<file path="config.mk">
export PLATFORM = asap7
export DESIGN_NAME = branch_predict_unit
export DESIGN_NICKNAME = d
export VERILOG_FILES = /design/src/rtl/branch_predict_unit.sv
export SDC_FILE = /design/constraint.sdc
export NUM_CORES = 1
export LEC_CHECK = 0
export ABC_AREA = 0
export BUFFER_PORTS_ARGS = -buffer_cell BUFx4_ASAP7_75t_R
export CORE_AREA = 2 2 16.6 18.3
export CORNER = BC
export CTS_BUF_LIST = BUFx8_ASAP7_75t_R BUFx16f_ASAP7_75t_R
export CTS_CLUSTER_DIAMETER = 10
export CTS_CLUSTER_SIZE = 16
export DETAILED_ROUTE_END_ITERATION = 12
export DIE_AREA = 0 0 18.6 20.3
export PLACE_DENSITY = 0.75
export SYNTH_ARGS = -nofsm -noshare
export SYNTH_HDL_FRONTEND = slang
export SYNTH_SLANG_ARGS = --single-unit
</file>
<file path="constraint.sdc">
# times in ps, capacitances in fF
create_clock -name i_clk -period 350 [get_ports i_clk]
set_input_delay 35 -clock i_clk [delete_from_list [all_inputs] [get_ports i_clk]]
set_output_delay 35 -clock i_clk [all_outputs]
set_load 5 [all_outputs]
</file>
<file path="src/rtl/branch_predict_unit.sv">
// Bimodal branch predictor: 2-bit saturating-counter BHT read at fetch, trained and resolved at execute.
// Optional macro BPU_PERF_CNT_EN adds branch and misprediction counters.
module branch_predict_unit #(
  parameter int         XLEN     = 32,
  parameter int         IDX_W    = 6,
  parameter logic [1:0] INIT_CNT = 2'b01
) (
  input  logic            i_clk,
  input  logic            i_rst_n,
  input  logic [XLEN-1:0] i_f_pc,
  output logic            o_f_pred_taken,
  input  logic            i_x_valid,
  input  logic            i_x_branch,
  input  logic            i_x_jump,
  input  logic            i_x_zero,
  input  logic            i_x_sig,
  input  logic [2:0]      i_x_funct3,
  input  logic [XLEN-1:0] i_x_pc,
  input  logic            i_x_pred_taken,
  output logic            o_x_taken,
  output logic            o_x_mispredict
`ifdef BPU_PERF_CNT_EN
  ,
  output logic [31:0]     o_br_count,
  output logic [31:0]     o_mispredict_count
`endif
);

  localparam int DEPTH = 1 << IDX_W;

  logic [1:0]       bht [DEPTH];
  logic [IDX_W-1:0] f_idx;
  logic [IDX_W-1:0] x_idx;
  logic             br_taken;
  logic             br_legal;
  logic             bht_update;

  assign f_idx = i_f_pc[IDX_W+1:2];
  assign x_idx = i_x_pc[IDX_W+1:2];

  // Untagged table: only the index bits of either PC matter.
  logic unused_pc_bits;
  assign unused_pc_bits = ^{i_f_pc[XLEN-1:IDX_W+2], i_f_pc[1:0],
                            i_x_pc[XLEN-1:IDX_W+2], i_x_pc[1:0]};

  // No bypass: a same-cycle update is only seen by the next lookup.
  assign o_f_pred_taken = bht[f_idx][1];

  always_comb begin
    br_taken = 1'b0;
    br_legal = 1'b1;
    case (i_x_funct3)
      3'd0:          br_taken = i_x_zero;
      3'd1:          br_taken = ~i_x_zero;
      3'd4, 3'd6:    br_taken = i_x_sig;
      3'd5, 3'd7:    br_taken = ~i_x_sig;
      default:       br_legal = 1'b0;
    endcase
  end

  always_comb begin
    o_x_taken = 1'b0;
    if (i_x_valid) begin
      if (i_x_branch)    o_x_taken = br_taken;
      else if (i_x_jump) o_x_taken = 1'b1;
    end
  end

  assign o_x_mispredict = i_x_valid && (i_x_branch || i_x_jump) &&
                          (o_x_taken != i_x_pred_taken);

  assign bht_update = i_x_valid && i_x_branch && br_legal;

  always_ff @(posedge i_clk or negedge i_rst_n) begin
    if (!i_rst_n) begin
      for (int i = 0; i < DEPTH; i++) bht[i] <= INIT_CNT;
    end else if (bht_update) begin
      if (br_taken && bht[x_idx] != 2'b11)
        bht[x_idx] <= bht[x_idx] + 2'b01;
      else if (!br_taken && bht[x_idx] != 2'b00)
        bht[x_idx] <= bht[x_idx] - 2'b01;
    end
  end

`ifdef BPU_PERF_CNT_EN
  always_ff @(posedge i_clk or negedge i_rst_n) begin
    if (!i_rst_n) begin
      o_br_count         <= '0;
      o_mispredict_count <= '0;
    end else begin
      if (i_x_valid && i_x_branch) o_br_count <= o_br_count + 32'd1;
      if (o_x_mispredict)          o_mispredict_count <= o_mispredict_count + 32'd1;
    end
  end
`endif

endmodule

</file>
Word-level counts from Yosys, hierarchy flattened
Cells that the tools add are included.
{"block": "word_totals", "register_bits": 128, "latchBits": 0, "mem_bits_rw": 0, "mem_bits_ro": 0, "inputBits": 75, "memories": 0}
{"block": "classes", "n_addsub": 2, "multipliers": 0, "div_mod_pow": 0, "order_cmp": 3, "n_eq_ne": 7, "shifts": 0, "muxes": 17, "n_bitwise": 4, "n_reduce_logical": 16}
{"op": "$bwmux 128", "count": 2}
{"op": "$mux 128", "count": 2}
{"op": "$bmux 2 s6", "count": 2}
{"op": "$ge 7x7->1 const B", "count": 2}
{"op": "$not 6->7", "count": 2}
{"op": "$demux 2 s6", "count": 1}
{"op": "$eq 3x3->1 const B", "count": 4}
{"op": "$mux 2", "count": 5}
{"op": "$logic_and 1x1->1", "count": 7}
{"op": "$lt 7x1->1 const B", "count": 1}
{"op": "$reduce_or 6->1", "count": 1}
{"op": "$mux 1", "count": 4}
{"op": "$pmux 1 s4", "count": 1}
{"op": "$reduce_bool 2->1", "count": 2}
{"op": "$reduce_or 2->1", "count": 2}
{"op": "$eq 3x1->1 const B", "count": 1}
{"op": "$logic_not 3->1", "count": 1}
{"op": "$add 2x1->2 const B", "count": 1}
{"op": "$ne 2x2->1 const B", "count": 1}
{"op": "$not 1->1", "count": 2}
{"op": "$reduce_and 2->1", "count": 1}
{"op": "$sub 2x1->2 const B", "count": 1}
{"op": "$logic_not 1->1", "count": 1}
{"op": "$logic_or 1x1->1", "count": 1}
{"op": "$ne 1x1->1", "count": 1}

Longest topological paths before layout
Gate-level depths: netlist of the first run.
{"block": "depth", "word_depth": 8, "depth_mapped": 15, "mapped_depth_nobuf": 10}

Worst setup path after synthesis of the first run
OpenSTA, ideal clock, no wires.
{"block": "synth_path", "kind": "input -> register", "startpoint": "in i_x_pc[5]", "endpoint": "reg bht[63] (netlist bit)", "setup_ps": 15.3, "arrival_time_ps": 296.9, "path_slack_ps": 37.7, "path_stages": 13, "cell_sequence": "BUFx3 > INVx1 > OR3x1 > AO221x1 > OR4x1 > OA211x2 > AND3x2 > XNOR2x1 > AO22x1 > BUFx3 > BUFx3 > OR5x1 > OAI21x1"}
{"block": "synth_via", "elab_chain_len": 8}
{"element": "start, declared", "line_no": "18", "rtl": "input logic [XLEN-1:0] i_x_pc,"}
{"element": "$not 6->7 (not written as such) (*)"}
{"element": "$bmux 2 s6, or another cell as far along"}
{"element": "$mux 2 (not written as such) or $logic_and 1x1->1 (tied branches)"}
{"element": "$mux 2, on equally long branches"}
{"element": "$sub 2x1->2, or another cell as far along", "line_no": "81", "rtl": "bht[x_idx] <= bht[x_idx] - 2'b01;"}
{"element": "$bwmux 128, or another cell as far along", "line_no": "81"}
{"element": "$mux 128 or $reduce_bool 2->1 (tied branches)"}
{"element": "$mux 128 or $reduce_and 2->1 (tied branches)"}
{"element": "end signal, assigned by index", "line_no": "79", "rtl": "bht[x_idx] <= bht[x_idx] + 2'b01;"}
{"element": "end signal, assigned by index", "line_no": "81"}
{"element": "end, declared", "line_no": "31", "rtl": "logic [1:0] bht [DEPTH];"}
Mark *: on every way between the ends. The rest lies on a longest branch, timed or not. The select of a mux whose other input is x is not followed.
A chain may end at the register's enable or synchronous reset.

Worst setup path in the final report of the first run
{"block": "layout_path", "startpoint": "reg bht[26] (netlist bit)", "endpoint": "reg bht[113] (netlist bit)"}
{"block": "layout_via", "elab_chain_len": 7}
{"element": "$bmux 2 s6 (*)"}
{"element": "$mux 2 (not written as such) (*) (2 in series)"}
{"element": "$sub 2x1->2, or another cell as far along", "line_no": "81"}
{"element": "$bwmux 128, or another cell as far along", "line_no": "81"}
{"element": "$mux 128 or $reduce_bool 2->1 (tied branches)"}
{"element": "$mux 128 or $reduce_and 2->1 (tied branches)"}
Marks and branches as above.

==> metrics, run 1 <==
WP data arrival 362 ps; nets@finish 1167; worst path required time 401 ps; core footprint between 200 and 250 sq um; DR pass1 iterations 4; Setup violations, final 0; Top Layer Used M5; Final Cell Area ~150 sq um; routed length on M2 1110 microns; Ys Warns 1; Synth top area share 0.382; Cell Area, Placed 139 sq um; HPWL after DPL between 2000 and 2500 microns; WL M3 1790 microns; first-pass GRT wire length ~5200 microns; DRC viols 0; DR vias 10500; H-tree depth 4; Final Hold Vio Count 1; 1st-iter DRT viols roughly 280; nature of the critical path endpoint flip-flop; GP Congestion approximately 0.62; die area between 300 and 400 sq um; Initial Util 0.550; Fin Hold WS -3.82 ps; max FFs per register 128; routed wl M4 482 microns; largest cells by area after synthesis DFFASRHQNx1, AOI21x1, AND4x1, OR3x1, OA211x2; IO Pins 78; Startpoint Class flip-flop; Rel. slew slack 0.507; Detail Route Antenna Nets 0; syn_area_per_cell 0.136 sq um; clk slew on worst S/H paths just under 10 ps; Routed WL per cell 2.83 microns; Top reg by flops bht; share of cells above drive strength 1 0.248; Leak about 88 nW; Final period util 0.886; mapped cell area between 100 and 150 sq um; Regs by FF count bht x128; vias in the first global route 9109; Hold Path Class input port to async pin; Power Density 12400 nW/um^2; maximum number of pins on one net before global-route repair 58; Yosys top cell by area DFFASRHQNx1; Seq/Total Area, Yosys 0.382; Crit Path Class flip-flop to flip-flop; post-route setup TNS 0 ps; Clock Latency Late Sink approximately 61 ps; GRT Resource Usage Total 0.109; clock tree buffer depth 2; DRT Wirelength 3460 microns; Vias/cell between 8 and 9; RSZ-0062 raised after global routing no; Post-synth ARST share 1.00; Post-Syn Instances 936; Layout Skew 5.81 ps; status complete, but fails checks; TritonCTS Buffers 17; CTS tree built; Gates resized, CTS repair 0; post-synth cell types 39; Filler cells about 1300; top_reg_cell synth DFFASRHQNx1; max-cap violations 0; VDD IR max 0.00537 V; most common cell in the synthesized netlist DFFASRHQNx1; Slew Viols, Final 0; I/O Buffers 25; gr ovfl total 0; chip width 18.6 microns; Inserted Diodes 0; Cell Rows 59; Synth top cells by count DFFASRHQNx1, AND4x1, AOI21x1; Worst Setup Slack post-DPL 4.18 ps; Worst Max-Slew Pin Slew 158 ps; min Tclk post-route 310 ps; Max Fclk around 3200 MHz; area delta synth->final 14.9%; CP max FO 21; CTS sink count 128; vertical die dimension a little over 20 microns; CTS Root Cell BUFx8; Synth Register Bits between 100 and 150; Worst Setup Slack, final 39.9 ps; failing checks hold timing
## layout by cell type (no fill, tap or decap), drive strengths merged, types with 11 or more instances in the layout
cell type  count
DFFASRHQN    128
TIEHI        128
BUF          126
AND4         117
AOI21        114
OR3           95
INV           81
NAND2         65
OA211         57
AND3          31
OA22          20
OA21          19
NOR2          19
AND2          19
OR4           17
AO21          11
OR5           11
## power by group
part / total (mW) / switching (mW) / leakage [nW] / internal [mW]
combinational: 0.428 / 0.249 / 65.3 / 0.179
sequential: 0.605 / 0.0471 / 16.4 / 0.558
clock: 0.772 / 0.273 / 6.49 / 0.500
## stage by stage
step	power [mW]	util	cells
finish	1.81	0.632	1221
global placement	1.03	0.602	1190
global route	1.84	0.632	1221
floorplan	0.925	-	1063
detailed placement	1.03	0.602	1190
CTS	1.80	0.632	1221
## path summary, 6_finish.rpt
kind                            from        to  slack, ps  cells after the start
max in group asynchronous    i_rst_n   bht[26]        245                      3
min                          i_rst_n   bht[57]         -4                      2
min reg2reg                 bht[100]  bht[100]         39                      1
min in group i_clk         i_x_pc[7]   bht[68]         26                      4
max reg2reg                  bht[26]  bht[113]         40                     12
max                          bht[26]  bht[113]         40                     12
## logic make-up after synthesis
family,count (synthesis),share of synthesized area
buffers and inverters,167,0.0876
XOR/XNOR,2,0.00264
other,1,0.000344
AND/OR/NAND/NOR,385,0.285
flip-flops,128,0.382
AO/OA/AOI/OAI,253,0.242
## worst max-delay path, cell delays in order (launching register included)
cell	delay, ps
DFFASRHQNx1	46
NAND2x1	7
OA211x2	25
OR4x1	26
AO221x1	21
AO22x1	25
NAND3x1	19
BUFx3	25
AO22x1	25
BUFx6f	20
BUFx3	21
AND4x1	25
AOI21x1	7
## cell type report
cell class / instances / area [sq um] / share of cell area
multi-input cells: 640 / 67.5 / 0.462
inverters: 72 / 3.18 / 0.0217
well taps: 118 / 3.44 / 0.0235
repair buffers: 105 / 11.2 / 0.0768
clock buffers: 21 / 6.01 / 0.0411
clock inverters: 9 / 0.714 / 0.00489
tie cells: 128 / 5.60 / 0.0383
flip-flops and latches: 128 / 48.5 / 0.332
## metal layers
layer  vias to the layer above  global-route usage
M1                        3631                   -
M2                        5786               0.245
M3                        1004               0.231
M4                          76              0.0285
M5                           0              0.0229
M6                           0                   0
M7                           -                   0
## what timing repair did
item	in CTS	in global routing
setup buffers	0	0
endpoints found under the hold margin	8	0
hold buffers	1	0
(Power assumes the default switching activity.)
==> run 2, diff against run 1 <==
--- a/config.mk
+++ b/config.mk
@@ -6,7 +6,6 @@
 export NUM_CORES = 1
 export LEC_CHECK = 0
 export ABC_AREA = 0
-export BUFFER_PORTS_ARGS = -buffer_cell BUFx4_ASAP7_75t_R
 export CORE_AREA = 2 2 16.6 18.3
 export CORNER = BC
 export CTS_BUF_LIST = BUFx8_ASAP7_75t_R BUFx16f_ASAP7_75t_R
@@ -14,7 +13,8 @@
 export CTS_CLUSTER_SIZE = 16
 export DETAILED_ROUTE_END_ITERATION = 12
 export DIE_AREA = 0 0 18.6 20.3
-export PLACE_DENSITY = 0.75
+export DONT_BUFFER_PORTS = 1
+export PLACE_DENSITY = 0.72
 export SYNTH_ARGS = -nofsm -noshare
 export SYNTH_HDL_FRONTEND = slang
 export SYNTH_SLANG_ARGS = --single-unit
==> run 2 against run 1 <==
The run ends with slew limit unresolved. Largest cell class unchanged. Die area unchanged. Sequential power about the same. Sequential share of layout area up 1.0 points.
==> metrics, run 2 (synthesized netlist as in run 1, its figures left out) <==
Cell Area, Placed 135 sq um; first-pass GRT wire length 5200 microns; TritonCTS Buffers 17; DR pass1 iterations 4; max-cap violations 0; CTS Root Cell BUFx8; chip width between 15 and 20 microns; Filler cells 1276; worst path required time 394 ps; Leak 84.7 nW; WL M3 1750 microns; CTS sink count 128; Top Layer Used M5; vertical die dimension 20.3 microns; crit-path most repeated cell BUFx6f; area delta synth->final 11.5%; Worst Setup Slack, final between 30 and 40 ps; Final Cell Area ~140 sq um; DR vias 10400; status complete, but fails checks; register area 48.5 sq um; Hold Path Class input port to async pin; Regs by FF count bht x128; Startpoint Class flip-flop; RSZ-0062 raised after global routing no; CP max stage cell DFFASRHQNx1; clk slew on worst S/H paths about 11 ps; die area 378 sq um; 1st-iter DRT viols 264; Max Fclk 3210 MHz; Routed WL per cell 2.96 microns; post-route setup TNS 0 ps; # hold bufs at CTS 2; Slew Viols, Final 25; DRT Wirelength 3500 microns; Crit Path Class flip-flop to flip-flop; Worst Max-Slew Pin Slew between 300 and 400 ps; GP Congestion between 0.5 and 0.6; WP data arrival 356 ps; multi-input logic area between 60 and 70 sq um; Power Density 12300 nW/um^2; setup bufs post-CTS 0; Worst Setup Slack post-DPL about 26 ps; reg-to-reg slack, setup 38 ps; CP max FO 15; VDD IR max 0.00592 V; HPWL after DPL 2230 microns; crit-path max cell delay 47 ps; Tot Pwr 1.75 mW; IO Pins 78; I/O Buffers 0; Rel. slew slack -0.0785; Crit path depth 12; FF-to-FF End bht[22]; CTS tree built; H-tree depth 4; vias in the first global route 9061; Vias/cell 8.81; Inserted Diodes 0; clock tree buffer depth 2; Initial Util 0.550; Cell Rows just under 60; DRC viols 0; routed wl M4 just over 600 microns; routed length on M2 1100 microns; core footprint 231 sq um; Top delay family on crit path compound AO/OA/AOI/OAI gates; share of cells above drive strength 1 0.218; critical-path cell list NAND2x1 -> OA211x2 -> OR4x1 -> AO221x1 -> AO22x1 -> NAND3x1 -> BUFx3 -> AOI22x1 -> BUFx6f -> BUFx6f -> AND4x1 -> AOI21x1; R2R depth 12; CP bufs+invs 3; commonest cells after routing, fill and taps aside DFFASRHQNx1, TIEHIx1, AND4x1; gr ovfl total 0; Final period util 0.890; nature of the critical path endpoint flip-flop; Fin Hold WS 1.60 ps; Clock Latency Late Sink 63 ps; GRT Resource Usage Total 0.111; max FFs per register 128; Top reg by flops bht; failing checks slew limit; min Tclk post-route 312 ps; nets@finish 1127; Final Hold Vio Count 0; Setup violations, final 0; Layout Skew ~8.6 ps; maximum number of pins on one net before global-route repair 129; Detail Route Antenna Nets 0; r2r startpoint bht[26]
-- run 2: worst max-delay path by stage --
stage	from	endpoint	slack (ps)
floorplan	i_x_pc[5]	bht[63]	38
global placement	i_x_pc[3]	bht[30]	27
detailed placement	i_x_pc[3]	bht[84]	26
CTS	bht[26]	bht[121]	46
global route	bht[26]	bht[121]	39
finish	bht[26]	bht[22]	38
-- run 2: stage by stage --
stage	utilization	instances
after floorplan	-	1063
after global placement	0.584	1148
after detailed placement	0.584	1148
after CTS	0.613	1180
after global routing	0.613	1181
final	0.613	1181
-- run 2: power by group --
part	total [mW]	internal (mW)	switching (mW)
clock network	0.748	0.476	0.272
logic	0.397	0.167	0.230
registers	0.606	0.560	0.0468
-- run 2: worst register-to-register path, stage by stage (launching register included) --
cell,delay (ps)
DFFASRHQNx1,47
NAND2x1,8
OA211x2,25
OR4x1,28
AO221x1,23
AO22x1,24
NAND3x1,19
BUFx3,23
AOI22x1,19
BUFx6f,23
BUFx6f,28
AND4x1,17
AOI21x1,10
-- run 2: final cells by class --
class / count / share of cell area
well taps: 118 / 0.0243
multi-input cells: 640 / 0.476
inverters: 72 / 0.0224
flip-flops and latches: 128 / 0.342
repair buffers: 65 / 0.0504
clock inverters: 11 / 0.00576
tie cells: 128 / 0.0395
clock buffers: 19 / 0.0399
-- run 2: per-layer routing --
metal | up-vias | global-route usage
M5 | 0 | 0.0187
M7 | - | 0
M6 | 0 | 0
M1 | 3551 | -
M3 | 1030 | 0.228
M2 | 5766 | 0.252
M4 | 59 | 0.0397
==> run 3, diff against run 2 <==
--- a/config.mk
+++ b/config.mk
@@ -6,13 +6,13 @@
 export NUM_CORES = 1
 export LEC_CHECK = 0
 export ABC_AREA = 0
-export CORE_AREA = 2 2 16.6 18.3
+export CORE_AREA = 1 1 15.6 17.3
 export CORNER = BC
 export CTS_BUF_LIST = BUFx8_ASAP7_75t_R BUFx16f_ASAP7_75t_R
 export CTS_CLUSTER_DIAMETER = 10
 export CTS_CLUSTER_SIZE = 16
 export DETAILED_ROUTE_END_ITERATION = 12
-export DIE_AREA = 0 0 18.6 20.3
+export DIE_AREA = 0 0 16.6 18.3
 export DONT_BUFFER_PORTS = 1
 export PLACE_DENSITY = 0.72
 export SYNTH_ARGS = -nofsm -noshare
==> constraint.sdc (replaced) <==
# times in ps, capacitances in fF
create_clock -name i_clk -period 309 [get_ports i_clk]
set_input_delay 30.9 -clock i_clk [delete_from_list [all_inputs] [get_ports i_clk]]
set_output_delay 30.9 -clock i_clk [all_outputs]
set_load 5 [all_outputs]
==> run 3 against run 2 <==
The run still ends with slew limit unresolved. Register-to-register slack got worse by 36 ps. Worst setup slack got worse by 36 ps. Non-clock buffer count rose by 15. Sequential power rose by 14%. Critical path depth fell by 1. Clock power rose by 17%.
==> metrics, run 3 (synthesized netlist as in run 1, its figures left out) <==
Slew Viols, Final 58; DRT Wirelength 3470 microns; commonest cells after routing, fill and taps aside DFFASRHQNx1, TIEHIx1, AND4x1; post-route insts no fill 1200; GRT Resource Usage Total 0.136; Startpoint Class flip-flop; max FFs per register 128; area delta synth->final 13.0%; R2R depth 11; chip width 16.6 microns; CTS Root Cell BUFx8; Rel. slew slack -0.373; DP Cell Count between 1000 and 1500; Fin Hold WS approximately 5.7 ps; Layout Skew a little over 8 ps; H-tree depth 4; CTS tree built; Final period util 0.992; nature of the critical path endpoint flip-flop; Initial Util 0.540; vias in the first global route 8960; Regs by FF count bht x128; CP bufs+invs 1; max-cap violations 0; nets@finish 1142; share of cells above drive strength 1 0.230; Crit Path Class flip-flop to flip-flop; first-pass GRT wire length ~5200 microns; Inserted Diodes 0; worst path required time 350 ps; GP Congestion 0.596; gr ovfl total 0; WP data arrival 348 ps; Max Fclk between 3000 and 4000 MHz; FF-to-FF End bht[57]; CP max stage cell DFFASRHQNx1; clk slew on worst S/H paths 9 ps; vertical die dimension between 15 and 20 microns; Top delay family on crit path compound AO/OA/AOI/OAI gates; maximum number of pins on one net before global-route repair 129; VDD IR max 0.00625 V; clock tree buffer depth 2; Cell Rows 60; CTS sink count around 130; Util after Layout 0.611; Detail Route Antenna Nets 0; core footprint 235 sq um; CP max FO 23; critical-path cell list NAND2x1 -> OA211x2 -> OA21x2 -> OR4x1 -> OA211x2 -> NAND3x1 -> NOR2x1 -> AO22x2 -> BUFx6f -> OR4x1 -> AOI21x1; Routed WL per cell about 2.9 microns; Filler cells about 1200; Final Cell Area 144 sq um; Leak 86.4 nW; r2r startpoint bht[116]; Clock Latency Late Sink 61 ps; crit-path max cell delay ~47 ps; Hold Path Class input port to async pin; Setup violations, final 0; HPWL after DPL 2260 microns; failing checks slew limit; Cell Area, Placed approximately 140 sq um; status complete, but fails checks; I/O Buffers 0; die area 304 sq um; DR pass1 iterations 4; DR vias 10400; Final Hold Vio Count 0; TritonCTS Buffers 17; post-route setup TNS 0 ps; 1st-iter DRT viols about 330; DRC viols 0; min Tclk post-route 307 ps; Vias/cell 8.69; reg-to-reg slack, setup 2 ps; Top reg by flops bht; Worst Max-Slew Pin Slew 440 ps; Power Density 14000 nW/um^2; RSZ-0062 raised after global routing no; IO Pins between 70 and 80
run 3: layout make-up:
class                      instances  area (sq um)  area share
clock buffer                      21          6.01      0.0418
clock inverter                    11         0.773     0.00538
inverter                          72          3.18      0.0221
multi-input combinational        640          67.5       0.470
sequential                       128          48.5       0.338
tap                              120          3.50      0.0244
tie                              128          5.60      0.0390
timing repair buffer              80          8.62      0.0600
run 3: worst register-to-register path, stage delays in order (launching register included):
cell	delay, ps
DFFASRHQNx1	47
NAND2x1	8
OA211x2	26
OA21x2	18
OR4x1	27
OA211x2	31
NAND3x1	17
NOR2x1	16
AO22x2	27
BUFx6f	20
OR4x1	41
AOI21x1	11
run 3: stage by stage:
| stage | total power [mW] | setup WS [ps] |
|---|---|---|
| final | 2.01 | 2.47 |
| after CTS | 2.00 | 4.68 |
| after floorplan | 1.05 | 0.844 |
| after global placement | 1.11 | -10.5 |
| after detailed placement | 1.12 | -13.6 |
| after global routing | 2.05 | 0.440 |
run 3: routing by layer:
layer,GRT usage,wire length [microns],vias up
M7,0,0,-
M6,0,0,0
M5,0.0252,58,2
M4,0.0413,585,74
M3,0.275,1740,1010
M2,0.324,1080,5756
M1,-,-,3583
run 3: where the power goes:
| group | internal, mW | switching, mW |
|---|---|---|
| clock | 0.567 | 0.308 |
| combinational | 0.190 | 0.259 |
| sequential | 0.635 | 0.0535 |
run 3: how the worst max path moves through the flow:
stage                          from        to  depth (start not counted)
after floorplan           i_x_pc[5]   bht[63]                         13
after global placement    i_x_pc[4]  bht[100]                         11
after detailed placement  i_x_pc[4]   bht[68]                         11
after CTS                  bht[114]   bht[68]                         11
after global routing       bht[116]   bht[19]                         12
final                      bht[116]   bht[57]                         11
run 3: repair_timing:
item | CTS | global route
setup endpoints to repair | 0 | 12
hold buffers | 6 | 2
hold endpoints to repair | 154 | 8
setup buffers | 0 | 2
